<file path="config.mk">
export PLATFORM = asap7
export DESIGN_NAME = id_ex_hazard_ctrl
export DESIGN_NICKNAME = d
export VERILOG_FILES = /design/src/rtl/hazard_pkg.sv /design/src/rtl/load_use_detect.sv /design/src/rtl/id_ex_hazard_ctrl.sv
export SDC_FILE = /design/constraint.sdc
export NUM_CORES = 1
export LEC_CHECK = 0
export ABC_AREA = 1
export BUFFER_PORTS_ARGS = -buffer_cell BUFx2_ASAP7_75t_R
export CORE_MARGIN = 1.5
export CORE_UTILIZATION = 24
export CORNER = BC
export DETAILED_ROUTE_END_ITERATION = 8
export PLACE_DENSITY = 0.6
export SLEW_MARGIN = 20
export SYNTH_ARGS = -nofsm -noshare
export SYNTH_HDL_FRONTEND = slang
export SYNTH_SLANG_ARGS = --single-unit
</file>
<file path="constraint.sdc">
# times in ps, capacitances in fF
create_clock -name clk -period 110 [get_ports clk]
set_input_delay 5.5 -clock clk [delete_from_list [all_inputs] [get_ports clk]]
set_output_delay 5.5 -clock clk [all_outputs]
set_load 1 [all_outputs]
</file>
<file path="src/rtl/hazard_pkg.sv">
// Shared encodings for the ID/EX hazard controller: FSM states, stall counter
// width and the packed pipeline-control bundle.
package hazard_pkg;

  localparam logic [1:0] RUN   = 2'b00;
  localparam logic [1:0] STALL = 2'b01;
  localparam logic [1:0] FLUSH = 2'b10;

  localparam int STALL_CNT_W = 3;
  localparam int REG_ZERO    = 0;

  typedef struct packed {
    logic pc_write;
    logic if_id_write;
    logic if_id_flush;
    logic id_ex_flush;
  } ctrl_t;

  localparam ctrl_t CTRL_RUN      = ctrl_t'(4'b1100);
  localparam ctrl_t CTRL_STALL    = ctrl_t'(4'b0001);
  localparam ctrl_t CTRL_REDIRECT = ctrl_t'(4'b1111);
  localparam ctrl_t CTRL_RESET    = ctrl_t'(4'b0011);

endpackage

</file>
<file path="src/rtl/load_use_detect.sv">
// Combinational load-use comparator: flags an ID instruction that reads the
// destination of a load currently in EX. Register zero never creates a hazard.
module load_use_detect
  import hazard_pkg::*;
#(
  parameter int ADDR_W = 5
) (
  input  logic [ADDR_W-1:0] rs_id,
  input  logic [ADDR_W-1:0] rt_id,
  input  logic              uses_rt_id,
  input  logic              mem_read_ex,
  input  logic [ADDR_W-1:0] rt_ex,
  output logic              load_use
);

  logic rs_match;
  logic rt_match;

  assign rs_match = (rt_ex == rs_id);
  assign rt_match = uses_rt_id & (rt_ex == rt_id);

  assign load_use = mem_read_ex & (rt_ex != ADDR_W'(REG_ZERO)) & (rs_match | rt_match);

endmodule

</file>
<file path="src/rtl/id_ex_hazard_ctrl.sv">
// Stall/flush controller for the PC, IF/ID and ID/EX registers.
// Define HAZARD_PERF_CNT_EN to add saturating stall_cnt/flush_cnt outputs.
module id_ex_hazard_ctrl
  import hazard_pkg::*;
#(
  parameter int STALL_CYCLES = 1,
  parameter int REG_ADDR_W   = 5
) (
  input  logic                  clk,
  input  logic                  rst_n,
  input  logic [REG_ADDR_W-1:0] rs_ID,
  input  logic [REG_ADDR_W-1:0] rt_ID,
  input  logic                  uses_rt_ID,
  input  logic                  MemRead_EX,
  input  logic [REG_ADDR_W-1:0] rt_EX,
  input  logic                  branch_taken_EX,
  input  logic                  Jump_EX,
  output logic                  pc_write,
  output logic                  if_id_write,
  output logic                  if_id_flush,
  output logic                  id_ex_flush,
  output logic [1:0]            hazard_state
`ifdef HAZARD_PERF_CNT_EN
  ,
  output logic [15:0]           stall_cnt,
  output logic [15:0]           flush_cnt
`endif
);

  localparam logic [STALL_CNT_W-1:0] STALL_RELOAD = STALL_CNT_W'(STALL_CYCLES - 1);

  logic                   load_use;
  logic                   redirect;
  logic [1:0]             state_q, state_d;
  logic [STALL_CNT_W-1:0] cnt_q, cnt_d;
  ctrl_t                  ctrl;
  ctrl_t                  ctrl_out;

  load_use_detect #(
    .ADDR_W (REG_ADDR_W)
  ) u_load_use_detect (
    .rs_id       (rs_ID),
    .rt_id       (rt_ID),
    .uses_rt_id  (uses_rt_ID),
    .mem_read_ex (MemRead_EX),
    .rt_ex       (rt_EX),
    .load_use    (load_use)
  );

  assign redirect = branch_taken_EX | Jump_EX;

  // NOTE: every output of this block gets a default first so no path infers a latch.
  always_comb begin
    state_d = state_q;
    cnt_d   = cnt_q;
    ctrl    = CTRL_RUN;
    case (state_q)
      RUN: begin
        if (redirect) begin
          ctrl    = CTRL_REDIRECT;
          state_d = FLUSH;
          cnt_d   = '0;
        end else if (load_use) begin
          ctrl = CTRL_STALL;
          if (STALL_CYCLES > 1) begin
            state_d = STALL;
            cnt_d   = STALL_RELOAD;
          end
        end
      end
      STALL: begin
        if (redirect) begin
          ctrl    = CTRL_REDIRECT;
          state_d = FLUSH;
          cnt_d   = '0;
        end else begin
          ctrl = CTRL_STALL;
          if (cnt_q <= STALL_CNT_W'(1)) begin
            state_d = RUN;
            cnt_d   = '0;
          end else begin
            cnt_d = cnt_q - STALL_CNT_W'(1);
          end
        end
      end
      // EX holds a bubble after a redirect, so its hazard inputs are meaningless.
      FLUSH: begin
        state_d = RUN;
        cnt_d   = '0;
      end
      default: begin
        state_d = RUN;
        cnt_d   = '0;
      end
    endcase
  end

  // NOTE: sequential state uses non-blocking assignments so every flop samples pre-edge values.
  always_ff @(posedge clk or negedge rst_n) begin
    if (!rst_n) begin
      state_q <= RUN;
      cnt_q   <= '0;
    end else begin
      state_q <= state_d;
      cnt_q   <= cnt_d;
    end
  end

  // Reset freezes the front end and bubbles ID/EX without waiting for a clock.
  assign ctrl_out     = rst_n ? ctrl : CTRL_RESET;
  assign pc_write     = ctrl_out.pc_write;
  assign if_id_write  = ctrl_out.if_id_write;
  assign if_id_flush  = ctrl_out.if_id_flush;
  assign id_ex_flush  = ctrl_out.id_ex_flush;
  assign hazard_state = state_q;

`ifdef HAZARD_PERF_CNT_EN
  logic        stall_cycle;
  logic        redirect_cycle;
  logic [15:0] stall_cnt_q, stall_cnt_d;
  logic [15:0] flush_cnt_q, flush_cnt_d;

  assign stall_cycle    = ctrl_out.id_ex_flush & ~ctrl_out.if_id_flush;
  assign redirect_cycle = rst_n & ctrl.if_id_flush & ctrl.id_ex_flush;

  always_comb begin
    stall_cnt_d = stall_cnt_q;
    flush_cnt_d = flush_cnt_q;
    if (stall_cycle && (stall_cnt_q != 16'hFFFF)) stall_cnt_d = stall_cnt_q + 16'd1;
    if (redirect_cycle && (flush_cnt_q != 16'hFFFF)) flush_cnt_d = flush_cnt_q + 16'd1;
  end

  always_ff @(posedge clk or negedge rst_n) begin
    if (!rst_n) begin
      stall_cnt_q <= '0;
      flush_cnt_q <= '0;
    end else begin
      stall_cnt_q <= stall_cnt_d;
      flush_cnt_q <= flush_cnt_d;
    end
  end

  assign stall_cnt = stall_cnt_q;
  assign flush_cnt = flush_cnt_q;
`endif

endmodule

</file>
==> flow_summary.toml, run 1 <==
[final_layout]
diodes = 0
largest_reg_flops = 1
syn2layout_area_growth_pct = 47.9
nets = 102
drive_gt1_frac = 0.519
fin_util = 0.388
final_cell_mix = "BUFx2 (18), NOR2x1 (8), XOR2x1 (7)"
layout_commonest_cell = "BUFx2"

[status]
outcome = "finished, final reports clean"

[placed_design]
place_hpwl_um = 125
globalplace.congestion = 0.481
port_buffers = 25
place_ws_ps = -6.95

[grt]
gr-total-overflow = 0
grt_first_pass_wirelength_um = 222
track_usage = 0.0236
grt_max_degree = 6
grt_pass1_vias = 497

[critical_path]
crit_top_cell = "OAI21x1"
cp_max_fo = 2
crit_path_top_delay_cell = "XNOR2x2"
critPathKind = "in2out"
r2r-start = "hazard_state[1]"
critPathArrivalTime_ps = 100
worstPathCellList = "BUFx2 -> XNOR2x2 -> NAND3x1 -> NOR2x1 -> OAI21x1 -> OAI21x1 -> BUFx3"
cpLargestDelayFamily = "XOR/XNOR gates"
setup.worst_path.start_class = "input pin"
end_kind = "primary output"
required_ps = 105
critPathLaunch = "rs_ID[1]"
path_buf_inv = 2
cp_slowest_stage_delay_ps = 28

[die]
ios = 27
die_w_um = 8.25
initial_core_util = 0.262
num_rows = 18
die_h_um = 8.25
core_area_um2 = 25.2
dieArea_um2 = 68.0

[timing]
max_freq_mhz = 9490
maxSlewHeadroom = 0.933
worst_clock_skew_ps = 0
setup_viol_count_final = 0
finalMaxSlewViolations = 0
fin_crit_sh = 0.958
holdWs_ps = 10.2
period_needed_ps = 105
fin_ws_ps = 4.59
fin_setup_tns_ps = 0
tightest_slew_ps = 21.6
hold_violations = 0

[route]
drc = 0
vias = 441
dr.pass1.iters = 2
antenna_left = 0
avgViaCountPerCell = 3.83
drt-wirelength-per-cell_um = 1.11
routed_wirelength_um = 128
initialDrtViolationCount = 5
routed-wl-m3_um = 45
m4_wirelength_um = 13
wl_m2_um = 57

[synthesis]
synth_comb_area_leader = "XOR/XNOR gates"
synthesis.nets = 75
synth_seq_cells = 1
ys_warn_count = 1
synth_fa_ha_area_frac = 0
synth_xor_xnor_area_share = 0.435
ys_types = 21
syn_inst = 54
synth.avg_cell_area_um2 = 0.122
synth_compound_area_frac = 0.0839
yosysSeqAreaShare = 0.0574
syn_area_um2 = 6.61
synthSimpleGateAreaFrac = 0.316
synth_largest_area_cell = "XOR2x1"
yosys-top-cells-area = "XOR2x1 (19%), XNOR2x2 (12%), NOR2x1 (11%), XNOR2x1 (7.9%), NAND3x1 (7.3%)"
synth.top_cell.area_share = 0.185

[clock_network]
clk_latency_ps = 0.05
clk_pin_slew_ps = 0.1

[hold_path]
hp-class = "in2async"

[pwr]
peakVddDrop_uv = 3130
power_density_nw_per_um2 = 13300
totalPowerFinal_mw = 0.130
p_leak_nw = 6.15

[run]
drv_cap = 0
report_power, final:
part           total [mW]  switching, mW  internal, mW  leakage [nW]
logic               0.116         0.0519        0.0639          6.03
clock network           0              0             0             0
registers          0.0142       0.000874        0.0133         0.117
total               0.130         0.0528        0.0772          6.15
per-stage QoR:
stage	instance area [um^2]	cells
2_1_floorplan	6.60	54
3_3_place_gp	9.36	114
3_5_place_dp	9.36	114
4_1_cts	9.56	115
5_1_grt	9.77	115
6_report	9.77	115
routing by layer:
layer,vias to the layer above,part of all wire,global-route usage
M7,-,0,0
M5,0,0.086,0.00984
M2,212,0.45,0.0564
M1,194,-,-
M4,8,0.10,0.0103
M6,0,0,0
M3,27,0.35,0.0394
cells in the mapped netlist (all sizes together):
| cell type | count |
|---|---|
| TIELO | 1 |
| NOR3 | 2 |
| XOR2 | 9 |
| OR2 | 1 |
| AND2 | 1 |
| DFFASRHQN | 1 |
| AO21 | 1 |
| INV | 7 |
| XNOR2 | 8 |
| AOI21 | 2 |
| NAND3 | 3 |
| NOR2 | 9 |
| BUF | 3 |
| NAND2 | 3 |
| OAI21 | 2 |
| TIEHI | 1 |
worst paths after layout:
| path | to | cells after the start | slack (ps) |
|---|---|---|---|
| max reg2reg | hazard_state[1] | 1 | 37 |
| min in group clk | hazard_state[1] | 3 | 38 |
| max | id_ex_flush | 7 | 5 |
| max in group asynchronous | hazard_state[1] | 2 | 90 |
| min | hazard_state[1] | 2 | 10 |
| min reg2reg | hazard_state[1] | 1 | 45 |
repair_timing:
| item | in CTS | in global routing |
|---|---|---|
| setup endpoints to repair | 3 | 3 |
| setup buffers | 0 | 0 |
| pin swaps | 9 | 14 |
| endpoints found under the hold margin | 1 | 0 |
| gates resized for setup | 7 | 9 |
| hold buffers | 1 | 0 |
cell type report:
class / count / area (um^2)
fill: 148 / 15.4
inverter: 7 / 0.335
multi-input combinational: 41 / 5.53
sequential: 1 / 0.379
tap: 36 / 1.05
tie: 2 / 0.0875
timing repair buffer: 28 / 2.39
cell families (layout without fill, tap and decap cells):
kind of cell           count (synthesis)  count (layout)
other                                  2               2
buffers and inverters                 10              35
AO/OA/AOI/OAI                          5               5
flip-flops                             1               1
AND/OR/NAND/NOR                       19              19
XOR/XNOR                              17              17
No activity file was read; power rests on OpenSTA's default activity.
==> inputs of run 2 (changes only) <==
--- a/config.mk
+++ b/config.mk
@@ -7,6 +7,7 @@
 export LEC_CHECK = 0
 export ABC_AREA = 1
 export BUFFER_PORTS_ARGS = -buffer_cell BUFx2_ASAP7_75t_R
+export CAP_MARGIN = 10
 export CORE_MARGIN = 1.5
 export CORE_UTILIZATION = 24
 export CORNER = BC
==> constraint.sdc (replaced) <==
# times in ps, capacitances in fF
create_clock -name clk -period 110 [get_ports clk]
set_input_delay 16.5 -clock clk [delete_from_list [all_inputs] [get_ports clk]]
set_output_delay 16.5 -clock clk [all_outputs]
set_load 1 [all_outputs]
==> flow_summary.toml, run 2 (same netlist as run 1, synthesis figures left out) <==
[status]
outcome = "complete, but fails checks"
violations = "negative setup slack"

[pwr]
pwr-share-comb = 0.900
totalPowerFinal_mw = 0.145
swShare = 0.372
peakVddDrop_uv = 5070
power_switching_mw = 0.0539
power_frac_clock = 0
power_density_nw_per_um2 = 13600
p_leak_nw = 7.21
p_int_mw = 0.0909
seq_power_share = 0.100

[timing]
worst_clock_skew_ps = 0
fin_crit_sh = 1.14
holdWs_ps = 9.48
period_needed_ps = 125
setup_viol_count_final = 3
hold_violations = 0
rsz0062_at_grt = "true"
finalMaxSlewViolations = 0
tightest_slew_ps = 22.7
max_freq_mhz = 7990
fin_ws_ps = -15.1
maxSlewHeadroom = 0.929

[critical_path]
required_ps = 94
crit_path_top_delay_cell = "XNOR2x2"
cp_max_fo = 4
r2r_cells = 1
setup.worst_path.start_class = "input pin"
critPathKind = "in2out"
crit_top_cell = "OAI21x1"
cp_slowest_stage_delay_ps = 24
end_kind = "primary output"
worstPathCellList = "BUFx12f -> XNOR2x2 -> NAND2x1 -> NOR3x1 -> OAI21x1 -> OAI21x1 -> BUFx3"
critPathArrivalTime_ps = 109

[grt]
track_usage = 0.0241
grt_pass1_vias = 526
grt_first_pass_wirelength_um = 224
grt_max_degree = 6
gr-total-overflow = 0

[die]
ios = 27
num_rows = 18
core_area_um2 = 25.2
die_w_um = 8.25
initial_core_util = 0.262
die_h_um = 8.25
dieArea_um2 = 68.0

[placed_design]
place_hpwl_um = 127
globalplace.congestion = 0.462
placed_area_um2 = 9.54
place_ws_ps = -29.1
port_buffers = 25

[clock_network]
clk_pin_slew_ps = 0.4
clk_latency_ps = 0.1
postCtsHoldBufs = 0
cts_setup_buffers = 0

[final_layout]
layout_commonest_cell = "BUFx2"
final_cell_mix = "BUFx2 (11), BUFx3 (10), NOR2x1 (8)"
nets = 103
syn2layout_area_growth_pct = 61.4
diodes = 0
drive_gt1_frac = 0.525
final_area_um2 = 10.7
largest_reg_flops = 1

[run]
drv_cap = 0

[route]
initialDrtViolationCount = 0
drc = 0
avgViaCountPerCell = 3.99
vias = 463
antenna_left = 0
dr.pass1.iters = 1
routed_wirelength_um = 133
drt-wirelength-per-cell_um = 1.15

[hold_path]
hp-class = "in2async"
[run 2: stage by stage]
stage                     std cells  setup TNS [ps]   util
after CTS                       116           -50.6  0.408
after detailed placement        116           -83.5  0.378
after global placement          116           -81.9  0.378
after global routing            116           -58.5  0.423
final                           116           -44.6  0.423
after floorplan                  54           -6.18      -
[run 2: path summary, 6_finish.rpt]
path | start | end | slack (ps)
max | rt_EX[2] | id_ex_flush | -15
min | rst_n | hazard_state[1] | 9
max reg2reg | hazard_state[1] | hazard_state[1] | 36
min reg2reg | hazard_state[1] | hazard_state[1] | 46
max in group asynchronous | rst_n | hazard_state[1] | 91
min in group clk | hazard_state[1] | hazard_state[1] | 46
[run 2: final cells by class]
class	count	area, um^2
fill	149	14.5
inverter	7	0.335
multi-input combinational	41	5.58
sequential	1	0.379
tap	36	1.05
tie	2	0.0875
timing repair buffer	29	3.22
[run 2: metal layers]
layer | track usage | wire (um)
M2 | 0.0494 | 48
M3 | 0.0435 | 53
M5 | 0.00738 | 9
M6 | 0 | 0
M7 | 0 | 0
M4 | 0.0182 | 22
[run 2: what timing repair did]
action                                  CTS  global route
pin swaps                                21            10
endpoints found under the setup margin    3             4
hold endpoints to repair                  0             0
resized for setup                        26             7
[run 2: critical path: cells and delay by family]
kind / cells / cell delay [ps]
AO/OA/AOI/OAI: 2 / 20
XOR/XNOR: 1 / 24
buffers and inverters: 2 / 24
AND/OR/NAND/NOR: 2 / 23
[run 2: power groups by stage]
stage          logic [mW]  clock network (mW)  registers, mW
4_1_cts             0.126                   0         0.0142
3_3_place_gp        0.114                   0         0.0142
3_5_place_dp        0.115                   0         0.0142
6_report            0.130                   0         0.0145
2_1_floorplan      0.0778                   0         0.0141
5_1_grt             0.135                   0         0.0146
==> inputs of run 3 (changes only) <==
--- a/config.mk
+++ b/config.mk
@@ -8,11 +8,12 @@
 export ABC_AREA = 1
 export BUFFER_PORTS_ARGS = -buffer_cell BUFx2_ASAP7_75t_R
 export CAP_MARGIN = 10
-export CORE_MARGIN = 1.5
-export CORE_UTILIZATION = 24
+export CORE_AREA = 1.5 1.5 5.6 5.8
 export CORNER = BC
 export DETAILED_ROUTE_END_ITERATION = 8
-export PLACE_DENSITY = 0.6
+export DIE_AREA = 0 0 7.1 7.3
+export PLACE_DENSITY = 0.83
+export RECOVER_POWER = 50
 export SLEW_MARGIN = 20
 export SYNTH_ARGS = -nofsm -noshare
 export SYNTH_HDL_FRONTEND = slang
==> flow_summary.toml, run 3 (same netlist as run 1, synthesis figures left out) <==
[die]
initial_core_util = 0.403
core_area_um2 = 16.4
dieArea_um2 = 51.8
die_w_um = 7.10
die_h_um = 7.30
num_rows = 15
ios = 27

[critical_path]
crit_top_cell = "OAI21x1"
setup.worst_path.start_class = "input pin"
crit_path_end = "id_ex_flush"
r2r_setup_slack_ps = 35
critPathKind = "in2out"
reg2reg_to = "hazard_state[1]"
r2r-start = "hazard_state[1]"
cp_max_fo = 5
end_kind = "primary output"
worstPathCellList = "BUFx12f -> XNOR2x2 -> NAND3x1 -> NOR2x1 -> OAI21x1 -> OAI21x1 -> BUFx3"
required_ps = 94
crit_path_top_delay_cell = "XNOR2x2"
r2r_cells = 1
cp_slowest_stage_delay_ps = 26
critPathLaunch = "rt_EX[0]"
critPathArrivalTime_ps = 109

[timing]
holdWs_ps = 9.62
fin_ws_ps = -15.7
fin_setup_tns_ps = -42.6
max_freq_mhz = 7960
tightest_slew_ps = 22.8
rsz0062_at_grt = "true"
worst_clock_skew_ps = 0
maxSlewHeadroom = 0.929
period_needed_ps = 126
setup_viol_count_final = 3
fin_crit_sh = 1.14
finalMaxSlewViolations = 0
hold_violations = 0

[run]
drv_cap = 0

[placed_design]
placed_area_um2 = 9.36
place_ws_ps = -28.3
place_hpwl_um = 122
port_buffers = 25
dp_cells = 110
globalplace.congestion = 0.478

[grt]
grt_pass1_vias = 523
gr-total-overflow = 0
track_usage = 0.0331
grt_max_degree = 6
grt_first_pass_wirelength_um = 225

[route]
dr.pass1.iters = 3
vias = 451
m4_wirelength_um = 18
routed_wirelength_um = 138
initialDrtViolationCount = 1
drc = 0
avgViaCountPerCell = 4.10
antenna_left = 0
drt-wirelength-per-cell_um = 1.25
dr.max_layer_used = "M5"
routed-wl-m3_um = 64
wl_m2_um = 43

[status]
outcome = "complete, but fails checks"
violations = "negative setup slack"

[final_layout]
largest_reg_flops = 1
fill_cells = 100
nets = 103
drive_gt1_frac = 0.538
final_area_um2 = 10.6
syn2layout_area_growth_pct = 60.3
final_cell_mix = "BUFx3 (14), BUFx2 (8), XOR2x1 (7), NOR2x1 (7)"
diodes = 0
fin_util = 0.645
fin_cells = 110
layout_commonest_cell = "BUFx3"

[hold_path]
hp-class = "in2async"

[clock_network]
clk_latency_ps = 0.05
cts_setup_buffers = 0
postCtsHoldBufs = 0
clk_pin_slew_ps = 0.2

[pwr]
totalPowerFinal_mw = 0.148
p_leak_nw = 7.35
peakVddDrop_uv = 4010
power_density_nw_per_um2 = 14000
run 3: worst min-delay path by stage:
stage	slack, ps	depth (start not counted)	to	start
2_1_floorplan	-0.4	0	hazard_state[1]	rst_n
3_3_place_gp	10	1	hazard_state[1]	rst_n
3_5_place_dp	10	1	hazard_state[1]	rst_n
4_1_cts	10	1	hazard_state[1]	rst_n
5_1_grt	10	1	hazard_state[1]	rst_n
6_report	10	1	hazard_state[1]	rst_n
run 3: what timing repair did:
item / CTS / global route
pin swaps: 21 / 1
endpoints found under the hold margin: 0 / 0
endpoints found under the setup margin: 3 / 4
resized for setup: 33 / 4
run 3: cell type report:
type	count	area [um^2]	area share
inverters	7	0.335	0.0317
tie cells	2	0.0875	0.00826
flip-flops and latches	1	0.379	0.0358
well taps	30	0.875	0.0826
multi-input cells	41	5.64	0.533
repair buffers	29	3.27	0.309
run 3: layer usage:
metal  track usage  up-vias
M1               -      195
M2          0.0561      216
M3          0.0731       31
M4          0.0211        9
M5          0.0102        0
M6               0        0
M7               0        -
run 3: worst max-delay path, delay by kind of cell:
kind | cells | cell delay [ps]
AO/OA/AOI/OAI | 2 | 18
buffers and inverters | 2 | 24
AND/OR/NAND/NOR | 2 | 23
XOR/XNOR | 1 | 25
run 3: report_power, final:
group	total (mW)	leakage, nW	internal (mW)	switching [mW]
registers	0.0145	0.117	0.0133	0.00123
logic	0.133	7.23	0.0792	0.0541
clock network	0	0	0	0
